--- src/rtl/dsp_mac_sequencer_if.sv ---
// dsp_mac_sequencer_if: job/beat handshake and slice control bundle between feeder and MAC sequencer
interface dsp_mac_sequencer_if #(
    parameter int LEN_W = 8
);
    logic             start;
    logic [LEN_W-1:0] len;
    logic             busy;
    logic             in_valid;
    logic             in_ready;
    logic             CEAB;
    logic [7:0]       OPMODE;
    logic             res_valid;
    modport master (output start, len, in_valid, input busy, in_ready, CEAB, OPMODE, res_valid);
    modport slave  (input start, len, in_valid, output busy, in_ready, CEAB, OPMODE, res_valid);
endinterface

--- src/rtl/dsp_mac_sequencer.sv ---
// dsp_mac_sequencer: drives a DSP48A1-style slice through one N-term multiply-accumulate job
module dsp_mac_sequencer #(
    parameter int LEN_W    = 8,
    parameter int OPM_DLY  = 1,
    parameter int PIPE_LAT = 3
) (
    input  logic                CLK,
    input  logic                RST,
    dsp_mac_sequencer_if.slave  bus
);
    localparam logic [7:0] OPM_FIRST = 8'h01;
    localparam logic [7:0] OPM_ACC   = 8'h09;
    localparam logic [7:0] OPM_HOLD  = 8'h08;
    localparam logic [7:0] OPM_CLR   = 8'h00;
    localparam logic [3:0] DRAIN_LD  = 4'(PIPE_LAT - 1);
    typedef enum logic [1:0] {IDLE, ACCUM, DRAIN, DONE} state_t;
    // with a one-cycle pipeline the cycle after the last beat is already the result cycle
    localparam state_t END_ST = (PIPE_LAT == 1) ? DONE : DRAIN;
    state_t           state, state_nx;
    logic [LEN_W-1:0] left, left_nx;
    logic             first, first_nx;
    logic [3:0]       dcnt, dcnt_nx;
    logic [7:0]       push;
    logic             beat;
    // state, remaining-term and drain counters
    always_ff @(posedge CLK) begin
        if (RST) begin
            state <= IDLE;
            left  <= '0;
            first <= 1'b0;
            dcnt  <= '0;
        end else begin
            state <= state_nx;
            left  <= left_nx;
            first <= first_nx;
            dcnt  <= dcnt_nx;
        end
    end
    // next state and the opcode pushed into the delay line this cycle
    always_comb begin
        state_nx = state;
        left_nx  = left;
        first_nx = first;
        dcnt_nx  = dcnt;
        push     = OPM_HOLD;
        beat     = bus.in_valid && state == ACCUM && !RST;
        case (state)
            IDLE: if (bus.start) begin
                if (bus.len != '0) begin
                    left_nx  = bus.len;
                    first_nx = 1'b1;
                    state_nx = ACCUM;
                end else begin
                    push     = OPM_CLR;
                    dcnt_nx  = DRAIN_LD;
                    state_nx = END_ST;
                end
            end
            ACCUM: if (beat) begin
                push     = first ? OPM_FIRST : OPM_ACC;
                first_nx = 1'b0;
                left_nx  = left - LEN_W'(1);
                if (left == LEN_W'(1)) begin
                    dcnt_nx  = DRAIN_LD;
                    state_nx = END_ST;
                end
            end
            DRAIN: if (dcnt <= 4'd1) state_nx = DONE; else dcnt_nx = dcnt - 4'd1;
            DONE:  state_nx = IDLE;
        endcase
        if (RST) push = OPM_HOLD;
    end
    assign bus.busy      = state != IDLE && !RST;
    assign bus.in_ready  = state == ACCUM && !RST;
    assign bus.CEAB      = beat;
    assign bus.res_valid = state == DONE && !RST;
    generate
        if (OPM_DLY == 0) begin : g_comb
            assign bus.OPMODE = push;
        end else begin : g_dly
            logic [7:0] dl [OPM_DLY];
            // opcode delay line aligning each opcode with its product at the post-adder
            always_ff @(posedge CLK) begin
                if (RST) begin
                    for (int i = 0; i < OPM_DLY; i++) dl[i] <= OPM_HOLD;
                end else begin
                    dl[0] <= push;
                    for (int i = 1; i < OPM_DLY; i++) dl[i] <= dl[i-1];
                end
            end
            assign bus.OPMODE = dl[OPM_DLY-1];
        end
    endgenerate
endmodule

--- src/flat_wrapper.sv ---
// flat-port wrapper written by rule: the top's interface ports become plain ports
module dsp_mac_sequencer_flat 
#(
    parameter int LEN_W    = 8,
    parameter int OPM_DLY  = 1,
    parameter int PIPE_LAT = 3
)
  (CLK, RST, bus_start, bus_len, bus_in_valid, bus_busy, bus_in_ready, bus_CEAB, bus_OPMODE, bus_res_valid);
  dsp_mac_sequencer_if #(.LEN_W(LEN_W)) bus_i ();
  input  logic CLK;
  input  logic RST;
  input wire logic [$bits(bus_i.start)-1:0] bus_start;
  input wire logic [$bits(bus_i.len)-1:0] bus_len;
  input wire logic [$bits(bus_i.in_valid)-1:0] bus_in_valid;
  output wire logic [$bits(bus_i.busy)-1:0] bus_busy;
  output wire logic [$bits(bus_i.in_ready)-1:0] bus_in_ready;
  output wire logic [$bits(bus_i.CEAB)-1:0] bus_CEAB;
  output wire logic [$bits(bus_i.OPMODE)-1:0] bus_OPMODE;
  output wire logic [$bits(bus_i.res_valid)-1:0] bus_res_valid;
  assign bus_i.start = bus_start;
  assign bus_i.len = bus_len;
  assign bus_i.in_valid = bus_in_valid;
  assign bus_busy = bus_i.busy;
  assign bus_in_ready = bus_i.in_ready;
  assign bus_CEAB = bus_i.CEAB;
  assign bus_OPMODE = bus_i.OPMODE;
  assign bus_res_valid = bus_i.res_valid;
  dsp_mac_sequencer #(.LEN_W(LEN_W), .OPM_DLY(OPM_DLY), .PIPE_LAT(PIPE_LAT)) u_core (.CLK(CLK), .RST(RST), .bus(bus_i));
endmodule
--- config.mk ---
export PLATFORM = asap7
export DESIGN_NAME = dsp_mac_sequencer_flat
export DESIGN_NICKNAME = d
export VERILOG_FILES = /design/src/rtl/dsp_mac_sequencer_if.sv /design/src/rtl/dsp_mac_sequencer.sv /design/src/flat_wrapper.sv
export SDC_FILE = /design/constraint.sdc
export NUM_CORES = 1
export LEC_CHECK = 0
export BUFFER_PORTS_ARGS = -buffer_cell BUFx2_ASAP7_75t_R
export CAP_MARGIN = 25
export CELL_PAD_IN_SITES_DETAIL_PLACEMENT = 0
export CELL_PAD_IN_SITES_GLOBAL_PLACEMENT = 2
export CORE_AREA = 1 1 8 8.2
export CORNER = BC
export DETAILED_ROUTE_END_ITERATION = 8
export DIE_AREA = 0 0 9 9.2
export MAX_ROUTING_LAYER = M5
export PLACE_DENSITY_LB_ADDON = 0.1
export RECOVER_POWER = 25
export SYNTH_ARGS = -nofsm -noshare
export SYNTH_HDL_FRONTEND = slang
export SYNTH_SLANG_ARGS = --single-unit
--- constraint.sdc ---
# times in ps, capacitances in fF
create_clock -name CLK -period 200 [get_ports CLK]
set_input_delay 0 -clock CLK [delete_from_list [all_inputs] [get_ports CLK]]
set_output_delay 0 -clock CLK [all_outputs]
set_load 1 [all_outputs]
==> Word-level counts from Yosys, hierarchy flattened <==
Memory sizes are Yosys's and may differ from the RTL's.
Index checks and enable logic that the tools add are counted.
{ "op_classes": {"n_addsub": 2, "order_cmp": 1, "eq_ne": 11, "mux": 31, "reduce_logical": 15} }
{ "op_table": {"columns": ["op", "count"], "rows": [
  ["$mux 8", 7],
  ["$pmux 8 s2", 2],
  ["$mux 4", 7],
  ["$pmux 4 s3", 1],
  ["$mux 2", 5],
  ["$eq 8x1->1 const B", 1],
  ["$ne 2x2->1 const B", 4],
  ["$pmux 2 s4", 1],
  ["$reduce_and 4->1", 2],
  ["$reduce_bool 8->1", 1],
  ["$reduce_or 8->1", 1],
  ["$sub 8x1->8 const B", 1],
  ["$mux 1", 7],
  ["$ne 2x1->1 const B", 3],
  ["$reduce_and 6->1", 1],
  ["$logic_and 1x1->1", 5],
  ["$eq 2x2->1 const B", 2],
  ["$le 4x1->1 const B", 1],
  ["$reduce_bool 2->1", 2],
  ["$sub 4x1->4 const B", 1],
  ["$reduce_bool 3->1", 1],
  ["$eq 2x1->1 const B", 1],
  ["$logic_not 2->1", 1],
  ["$pmux 1 s2", 1],
  ["$logic_not 1->1", 1]
]} }
{ "totals": {"regBits": 15, "ramBits": 8, "input_bits": 12, "output_inout_bits": 12, "wordCells": 65, "memories": 1} }
{ "mem_list": {"columns": ["memory", "depth", "word_bits", "read_ports", "rd_ports_with_merged_regs", "write_ports", "line", "rtl"], "rows": [
  ["u_core.g_dly.dl", 1, 8, 1, 0, 1, "dsp_mac_sequencer.sv:81", "logic [7:0] dl [OPM_DLY];"]
]} }

==> Longest topological paths before layout <==
Gate-level depths: netlist of the first run.
{ "depth": {"word_depth": 7, "mapped_depth": 7, "ltp_nobuf": 5} }

==> Least setup slack after synthesis of the first run <==
Ideal clock, no wire load.
{ "synth_path": {"path_type": "reg2reg", "from": "register u_core.state[0]", "to": "register u_core.left[4]", "setup_ps": 15.2, "arrival_ps": 164.6, "path_slack_ps": 20.2, "path_stages_with_launch": 8, "path_buffers": 2, "synth_period_minus_slack_ps": 179.8, "cell_sequence": "DFFHQNx1 -> BUFx3 -> AND2x2 -> AO31x2 -> AND3x2 -> BUFx6f -> AO21x1 -> OA211x2"} }
{ "synth_between": {"elab_chain_cells": 5, "word_cells_on_any_way": 10, "cone_classes": "eq/ne (4); mux (1); reduce/logical (5)"} }
{ "synth_rtl": {"columns": ["element", "line", "rtl"], "rows": [
  ["start, declared", "dsp_mac_sequencer.sv:19", "state_t state, state_nx;"],
  ["start signal, assigned", "dsp_mac_sequencer.sv:33", "state <= state_nx;"],
  ["$eq 2x1->1", "dsp_mac_sequencer.sv:46, dsp_mac_sequencer.sv:47", null],
  ["$logic_and 1x1->1 (2 in a row)", "dsp_mac_sequencer.sv:46", "beat = bus.in_valid && state == ACCUM && !RST;"],
  ["$ne 2x2->1 (no line)", null, null],
  ["$reduce_and 4->1 (no line)", null, null],
  ["end signal, assigned", "dsp_mac_sequencer.sv:34", "left <= left_nx;"],
  ["end, declared", "dsp_mac_sequencer.sv:20", "logic [LEN_W-1:0] left, left_nx;"]
]} }
Several ways; a longest one is shown, not always the timed one.
A chain may end at the register's enable or synchronous reset.

==> Worst setup path in the final report of the first run <==
{ "layout_path": {"from": "register u_core.left[1]", "to": "register u_core.left[6]"} }
{ "layout_between": {"elab_chain_cells": 3} }
{ "layout_rtl": {"columns": ["element", "line", "rtl"], "rows": [
  ["$sub 8x1->8", "dsp_mac_sequencer.sv:62", "left_nx = left - LEN_W'(1);"],
  ["$mux 8", "dsp_mac_sequencer.sv:59", "ACCUM: if (beat) begin"],
  ["$pmux 8 s2", "dsp_mac_sequencer.sv:47", "case (state)"]
]} }
Every way passes these cells. The select of a mux whose other input is x is not followed.

==> results of run 1 <==
## state kept, by name, summed over array words and instances, names as in the netlist
register,cells
u_core.dcnt,4
u_core.first,1
u_core.left,8
u_core.g_dly.dl,2
u_core.state,2
## tightest hold or removal path, stage by stage
cell and delay [ps]:
BUFx2 12, AO21x1 14, OA211x2 21
## final timing paths
path / from / endpoint / cells after the start
max: u_core.left[1] / u_core.left[6] / 7
min: bus_len[0] / u_core.left[0] / 3
max reg2reg: u_core.left[1] / u_core.left[6] / 7
min reg2reg: u_core.dcnt[3] / u_core.dcnt[3] / 1
## where the power goes
part | internal (mW) | switching [mW]
Combinational | 0.154 | 0.162
Clock | 0.0268 | 0.0429
Sequential | 0.172 | 0.0261
Total | 0.353 | 0.231
## placed cells by master (no fill, tap or decap)
master and n:
BUFx2 38, DFFHQNx1 17, AO21x1 16, INVx1 12, NAND2x1 9, AOI21x1 9
AND3x1 7, OR3x1 7, BUFx3 7, OA211x2 6, TIELOx1 6, AND2x2 5
AND4x1 5, NOR2x1 4, OA21x2 4, NAND3x1 3, AND5x1 3, OAI21x1 3
OR4x1 2, INVx3 1, AO31x2 1, OA22x2 1, AND3x2 1, NOR3x1 1
OR2x2 1, OAI22x1 1, AOI221x1 1, AOI211x1 1
## per-stage QoR
step           instances  area [sq um]  setup slack [ps]  utilization  hold slack [ps]
2_1_floorplan        138          16.2              20.2            -            -3.32
3_3_place_gp         204          18.8              23.3        0.384             19.1
3_5_place_dp         204          18.8              21.5        0.384             19.4
4_1_cts              224          20.2              15.8        0.414            0.936
5_1_grt              224          20.2              11.9        0.414            0.179
6_report             224          20.2              14.3        0.414             1.42
## logic make-up after synthesis
| group | Yosys count |
|---|---|
| AOI/OAI and AO/OA | 43 |
| buffers and inverters | 24 |
| and+or+nand+nor | 48 |
| DFF | 17 |
| other | 1 |
## area by class of cell
cell class	count	area share
multi-input cells	91	0.470
flip-flops and latches	17	0.245
repair buffers	41	0.153
well taps	52	0.0750
inverters	13	0.0296
clock buffers	4	0.0144
tie cells	6	0.0130
## metal layers
layer	track usage	vias up	routed length, microns
M1	-	542	-
M2	0.119	719	144
M3	0.111	53	176
M4	0.0143	18	19
M5	0.0178	0	13
M6	-	0	0
M7	-	-	0
==> impl_metrics.ini, run 1 <==
[status]
outcome = finished, final reports clean

[floorplanning]
num_rows = 26
ios = 24
die_h_microns = 9.20
die_area_sq_um = 82.8
start_util = 0.327
die_w_microns = 9
core-area_sq_um = 48.9

[finish]
num_antenna_cells = 0
drive_gt1_frac = 0.378
area_growth_pct = 26.4
fin_nets = 185
multi_input_area_sq_um = 9.51
regArea_sq_um = 4.96
fill_cells = 277

[sta]
maxSlewViolCount = 0
fin_worst_skew_ps = 2.20
worst_pin_slew_ps = 45.4
finalCritPeriodShare = 0.929
setup_violations = 0
max_freq_mhz = 5380
hold_viol = 0
relSlewSlack = 0.858
fin_crit_ps = 186
fin_setup_tns_ps = 0
rsz0062_at_grt = no

[setup_path]
worstPathArrival_ps = 212
critPathRequiredTime_ps = 227
rrSetupSlack_ps = 14
critical_path_class = flip-flop to flip-flop
crit_chain = BUFx3, AND5x1, AND3x1, NOR2x1, OR3x1, AOI21x1, BUFx2
critPathMaxStageDelay_ps = 44
crit_fanout = 5
crit_slowest_cell = DFFHQNx1
critPathLaunchType = flip-flop
path_delay_family = simple AND/OR/NAND/NOR gates
endpoint_kind = flip-flop
path_buf_inv = 2

[clock_network]
cts_htree_levels = 1
cts_hold_buf = 16
cts_setup_buffers = 0
cts_buffer_depth = 2
path_clk_slew_ps = 23
clock_latency_ps = 33
cts_tree = done
cts_sinks = 17
cts_made_buffers = 3
cts-root-buf = BUFx2
cts_resized = 0

[power_and_ir_drop]
p_leak_nw = 11.6
power_uw = 584
peakVddDrop_uv = 4380
power.density_mw_per_mm2 = 28900

[synthesis]
synth_comb_area_leader = compound AO/OA/AOI/OAI gates
ys_seq_area_frac = 0.310
ys_warn_count = 1
synth_cell_types = 29
ys_ff_latch = 17
synth-simple-area-share = 0.294
synth_area_sq_um = 16.0
syn_inst = 133
yosys-top-cells-count = DFFHQNx1, AO21x1, INVx1
synthArstFlopShare = 0
synthAdderAreaFrac = 0
synth_top_flop_cell = DFFHQNx1
synth_most_common_cell = DFFHQNx1
synthXorXnorAreaFrac = 0
synth_area_leader_cell = DFFHQNx1
post_synth_main_area_contributors = DFFHQNx1, AO21x1, AOI21x1
synth_top_cell_area_share = 0.310
synth_compound_area_frac = 0.301
avgSynthCellArea_sq_um = 0.120

[placed_design]
hpwl_microns = 264
io_buffers = 17
place_congestion = 0.558

[global_routing]
grt_max_degree = 15
grt_pass1_vias = 1325
grt_pass1_wl_microns = 582
grt-ovfl-total = 0
track_usage = 0.0705

[routing]
wire_per_inst_microns = 1.58
post_drt_via_cell_ratio = 5.95
detail-route-antenna-nets = 0
drc = 0
vias = 1332
first_iter_violations = 12
drt-total-wl_microns = 353
first_pass_iters = 3

[job]
max_cap_viol_count = 0

[worst_hold_path]
hold_path.class = primary input to flip-flop
Note: power is estimated with default switching activity, not from simulation.
==> inputs of run 2 (changes only) <==
--- a/config.mk
+++ b/config.mk
@@ -7,14 +7,12 @@
 export LEC_CHECK = 0
 export BUFFER_PORTS_ARGS = -buffer_cell BUFx2_ASAP7_75t_R
 export CAP_MARGIN = 25
-export CELL_PAD_IN_SITES_DETAIL_PLACEMENT = 0
-export CELL_PAD_IN_SITES_GLOBAL_PLACEMENT = 2
-export CORE_AREA = 1 1 8 8.2
+export CORE_AREA = 1 1 6.6 6.8
 export CORNER = BC
 export DETAILED_ROUTE_END_ITERATION = 8
-export DIE_AREA = 0 0 9 9.2
+export DIE_AREA = 0 0 7.6 7.8
 export MAX_ROUTING_LAYER = M5
-export PLACE_DENSITY_LB_ADDON = 0.1
+export PLACE_DENSITY = 0.77
 export RECOVER_POWER = 25
 export SYNTH_ARGS = -nofsm -noshare
 export SYNTH_HDL_FRONTEND = slang
==> run 2 against run 1 <==
Routed wire length shrank 8.8%. Maximum frequency grew 1.3%. Die area decreased by 28%. Via count grew 1.4%. First-iteration DRC count rose to 3.1 times the previous value. Total power decreased by 1.9%. Critical path type unchanged. Critical endpoint is now u_core.left[7]. Largest power group unchanged.
==> impl_metrics.ini, run 2 (synthesized netlist as in run 1, its figures left out) <==
[clock_network]
cts_buffer_depth = 2
cts-root-buf = BUFx2
cts_resized = 0
cts_sinks = 17
path_clk_slew_ps = 22
cts_tree = done
cts_made_buffers = 3
cts_htree_levels = 1
clock_latency_ps = 32

[global_routing]
grt_max_degree = 15
track_usage = 0.0916
grt-ovfl-total = 0
grt_pass1_wl_microns = 545
grt_pass1_vias = 1282

[sta]
hold_viol = 0
finalCritPeriodShare = 0.917
hold_ws_ps = 2.29
fin_crit_ps = 183
max_freq_mhz = 5450
fin_worst_skew_ps = 2.19
maxSlewViolCount = 0
relSlewSlack = 0.852
rsz0062_at_grt = no
fin_setup_tns_ps = 0
setup_violations = 0
worst_pin_slew_ps = 47.4

[finish]
largestRegisters = u_core.left: 8 flops, u_core.dcnt: 4 flops
area_growth_pct = 22.7
final_common_cell = BUFx2
largest_register_ffs = 8
fin_nets = 181
drive_gt1_frac = 0.363
top_register = u_core.left
final_cell_mix = BUFx2, DFFHQNx1, AO21x1, INVx1
num_antenna_cells = 0

[placed_design]
io_buffers = 17
hpwl_microns = 246
place_congestion = 0.560

[worst_hold_path]
hold_path.class = primary input to flip-flop

[floorplanning]
die_h_microns = 7.80
ios = 24
num_rows = 21
die_area_sq_um = 59.3
core-area_sq_um = 31.5
start_util = 0.507
die_w_microns = 7.60

[setup_path]
crit_chain = INVx3, OR3x1, AND3x2, OA211x2, AOI211x1
critPathMaxStageDelay_ps = 50
endpoint_kind = flip-flop
critPathLaunchType = flip-flop
critPathRequiredTime_ps = 221
worstPathArrival_ps = 204
crit_fanout = 12
crit_slowest_cell = DFFHQNx1
critical_path_class = flip-flop to flip-flop

[power_and_ir_drop]
pwr-share-comb = 0.535
p_clk_frac = 0.117
p_leak_nw = 11.4
swShare = 0.395
switching_power_uw = 226
peakVddDrop_uv = 12300
power.internal_uw = 347
p_seq_frac = 0.348
power.density_mw_per_mm2 = 29200

[job]
max_cap_viol_count = 0

[routing]
wire_per_inst_microns = 1.53
first_iter_violations = 37
vias = 1351
drc = 0
drt-total-wl_microns = 322
drt-m2-wl_microns = 124
wl_m4_microns = 29
post_drt_via_cell_ratio = 6.43
first_pass_iters = 3
dr_wl_m3_microns = 156
detail-route-antenna-nets = 0

[status]
outcome = finished, final reports clean
-- run 2: changes by cell type in the layout (fill, tap and decap cells not counted) --
cell,before,now
BUFx3,7,6
BUFx2,38,35
-- run 2: final cells by class --
| type | instances | area, sq um |
|---|---|---|
| clock buffer | 4 | 0.292 |
| inverter | 13 | 0.598 |
| timing repair buffer | 37 | 2.78 |
| tie | 6 | 0.262 |
| multi-input combinational | 91 | 9.51 |
| tap | 42 | 1.22 |
| fill | 182 | 11.9 |
| sequential | 17 | 4.96 |
-- run 2: metal layers --
metal | share of wire | global-route usage | vias to the layer above
M1 | - | - | 534
M2 | 0.39 | 0.147 | 714
M3 | 0.48 | 0.148 | 88
M4 | 0.090 | 0.0227 | 15
M5 | 0.037 | 0.0233 | 0
M6 | 0 | - | 0
M7 | 0 | - | -
-- run 2: critical path: cells and delay by family (launching register included) --
kind	cells	cell delay [ps]
compound gates	2	46
flops	1	50
buf+inv	1	16
simple gates	2	56
-- run 2: worst paths after layout --
path / start / end / slack (ps) / cells past startpoint
setup / recovery: u_core.state[0] / u_core.left[7] / 17 / 5
hold / removal: bus_len[0] / u_core.left[0] / 2 / 3
setup reg to reg: u_core.state[0] / u_core.left[7] / 17 / 5
hold reg to reg: u_core.dcnt[3] / u_core.dcnt[3] / 38 / 1
-- run 2: repair_timing --
action / CTS / global route
endpoints found under the hold margin: 13 / 0
setup buffers: 0 / 0
hold buffers: 13 / 0
-- run 2: through the flow --
step | instances | area [sq um] | setup WS [ps] | util | total power, mW
floorplan | 138 | 16.2 | 20.2 | - | 0.459
global placement | 193 | 18.4 | 23.9 | 0.583 | 0.496
detailed placement | 193 | 18.4 | 22.4 | 0.583 | 0.499
CTS | 210 | 19.6 | 17.6 | 0.623 | 0.573
global route | 210 | 19.6 | 12.4 | 0.622 | 0.590
finish | 210 | 19.6 | 16.6 | 0.622 | 0.573
-- run 2: power by group through the flow --
stage | clock network, mW | logic, mW | registers (mW)
CTS | 0.0684 | 0.305 | 0.199
global placement | 0 | 0.292 | 0.204
detailed placement | 0 | 0.295 | 0.204
finish | 0.0670 | 0.306 | 0.199
floorplan | 0 | 0.258 | 0.201
global route | 0.0710 | 0.319 | 0.201
==> inputs of run 3 (changes only) <==
--- a/config.mk
+++ b/config.mk
@@ -7,12 +7,12 @@
 export LEC_CHECK = 0
 export BUFFER_PORTS_ARGS = -buffer_cell BUFx2_ASAP7_75t_R
 export CAP_MARGIN = 25
-export CORE_AREA = 1 1 6.6 6.8
+export CORE_AREA = 1 1 6.8 7
 export CORNER = BC
 export DETAILED_ROUTE_END_ITERATION = 8
-export DIE_AREA = 0 0 7.6 7.8
+export DIE_AREA = 0 0 7.8 8
 export MAX_ROUTING_LAYER = M5
-export PLACE_DENSITY = 0.77
+export PLACE_DENSITY = 0.75
 export RECOVER_POWER = 25
 export SYNTH_ARGS = -nofsm -noshare
 export SYNTH_HDL_FRONTEND = slang
==> constraint.sdc (replaced) <==
# times in ps, capacitances in fF
create_clock -name CLK -period 150 [get_ports CLK]
set_input_delay 0 -clock CLK [delete_from_list [all_inputs] [get_ports CLK]]
set_output_delay 0 -clock CLK [all_outputs]
set_load 1 [all_outputs]
==> run 3 against run 2 <==
The run now ends with setup timing unresolved. Cell count up 18%. Clock power rose to 2.7 times the previous value. Setup slack worse by 39 ps. Register-to-register slack worse by 39 ps. Total power up 85%. Routed wire length up 37%. Critical path type unchanged. Design area up 26%. Combinational power up 100%. Critical path depth up 1.
==> impl_metrics.ini, run 3 (synthesized netlist as in run 1, its figures left out) <==
[finish]
regArea_sq_um = 4.97
fin_util = 0.762
multi_input_area_sq_um = 10.5
num_antenna_cells = 0
fin_nets = 219
drive_gt1_frac = 0.510
fill_cells = 155
largestRegisters = u_core.left: 8 flops, u_core.dcnt: 4 flops
area_growth_pct = 54.7
final_cell_mix = BUFx3, BUFx2, AO21x1, DFFHQNx1, INVx1
final_common_cell = BUFx3
final_cells = 248
top_register = u_core.left
largest_register_ffs = 8

[global_routing]
use_m4 = 0.0271
grt_pass1_wl_microns = 729
busiest_layer = M3
track_usage = 0.120
grt-ovfl-total = 0
grt_use_m3 = 0.208
grt_use_m2 = 0.187
grt_max_degree = 13
grt_pass1_vias = 1557

[worst_hold_path]
hold_path.class = primary input to flip-flop
hp-start = bus_len[6]
whs_path_depth = 5
min_to = u_core.left[6]

[sta]
fin_worst_skew_ps = 3.70
worst_pin_slew_ps = 38.7
maxSlewViolCount = 0
finalCritPeriodShare = 1.15
hold_ws_ps = 2.22
relSlewSlack = 0.879
rsz0062_at_grt = yes
setup_ws_ps = -22.4
max_freq_mhz = 5800
fin_setup_tns_ps = -231
hold_viol = 0
fin_crit_ps = 172
setup_violations = 18

[setup_path]
worstPathArrival_ps = 194
rr_endpoint = u_core.left[7]
worstReg2RegStart = u_core.state[0]
endpoint_kind = flip-flop
critical_path_class = flip-flop to flip-flop
reg2regPathDepth = 6
critPathLaunchType = flip-flop
rrSetupSlack_ps = -22
critPathRequiredTime_ps = 172
crit_fanout = 5

[placed_design]
place_inst = 222
place_congestion = 0.530
io_buffers = 17
post-place-ws_ps = -26.8
hpwl_microns = 295

[floorplanning]
core-area_sq_um = 32.5
ios = 24
die_h_microns = 8
num_rows = 21
die_area_sq_um = 62.4
start_util = 0.493
die_w_microns = 7.80

[clock_network]
cts_tree = done
cts_made_buffers = 3
cts-root-buf = BUFx2
cts_sinks = 17
path_clk_slew_ps = 27
clock_latency_ps = 35
cts_htree_levels = 1
cts_buffer_depth = 2

[routing]
post_drt_via_cell_ratio = 6.24
first_iter_violations = 41
drt-total-wl_microns = 442
first_pass_iters = 3
detail-route-antenna-nets = 0
wire_per_inst_microns = 1.78
vias = 1547
drc = 0

[status]
violations = setup timing
outcome = complete, but fails checks

[power_and_ir_drop]
p_clk_frac = 0.171
pwr-share-comb = 0.585
switching_power_uw = 374
swShare = 0.353
power.internal_uw = 685
p_leak_nw = 17.1
p_seq_frac = 0.244
peakVddDrop_uv = 28600
power.density_mw_per_mm2 = 42800

[job]
max_cap_viol_count = 0
[run 3: timing repair]
action | 4_1_cts | 5_1_grt
gates resized for setup | 11 | 1
gates cloned | 1 | 0
setup buffers | 11 | 0
hold endpoints to repair | 13 | 0
hold buffers | 11 | 0
pin swaps | 19 | 9
setup endpoints to repair | 19 | 20
[run 3: metrics by stage]
stage          power (mW)  cell area, sq um
2_1_floorplan       0.633              16.7
3_3_place_gp        0.781              21.5
3_5_place_dp        0.790              21.5
4_1_cts              1.05              24.9
5_1_grt              1.08              24.7
6_report             1.06              24.7
[run 3: final cells by class]
type / count / area share
clock buffers: 4 / 0.0265
tie cells: 6 / 0.0106
multi-input cells: 92 / 0.425
inverters: 13 / 0.0253
repair buffers: 74 / 0.262
flip-flops and latches: 17 / 0.201
well taps: 42 / 0.0495
[run 3: worst max-delay path by stage]
stage | start | endpoint | slack, ps | depth (start not counted)
after floorplan | u_core.state[0] | u_core.left[4] | -25 | 7
after global placement | u_core.left[5] | u_core.dcnt[1] | -24 | 5
after detailed placement | u_core.left[5] | u_core.dcnt[1] | -27 | 5
after CTS | u_core.state[0] | u_core.left[7] | -21 | 6
after global routing | u_core.left[1] | u_core.left[7] | -25 | 6
final | u_core.state[0] | u_core.left[7] | -22 | 6
[run 3: critical path, stage by stage (launching register included)]
cell and delay [ps]:
DFFHQNx1 47, BUFx6f 17, INVx5 6, OR3x1 26, AND3x4 24, OA211x2 27, AOI211x1 11
[run 3: per-layer routing]
layer,share of wire,wire length [microns],up-vias
M1,-,-,611
M2,0.31,138,816
M3,0.55,242,102
M4,0.11,47,18
M5,0.032,14,0
M6,0,0,0
M7,0,0,-
[run 3: power groups by stage]
stage / Sequential [mW] / Combinational, mW / Clock, mW
4_1_cts: 0.258 / 0.612 / 0.181
3_3_place_gp: 0.267 / 0.514 / 0
6_report: 0.259 / 0.619 / 0.181
3_5_place_dp: 0.267 / 0.523 / 0
2_1_floorplan: 0.271 / 0.361 / 0
5_1_grt: 0.261 / 0.636 / 0.184
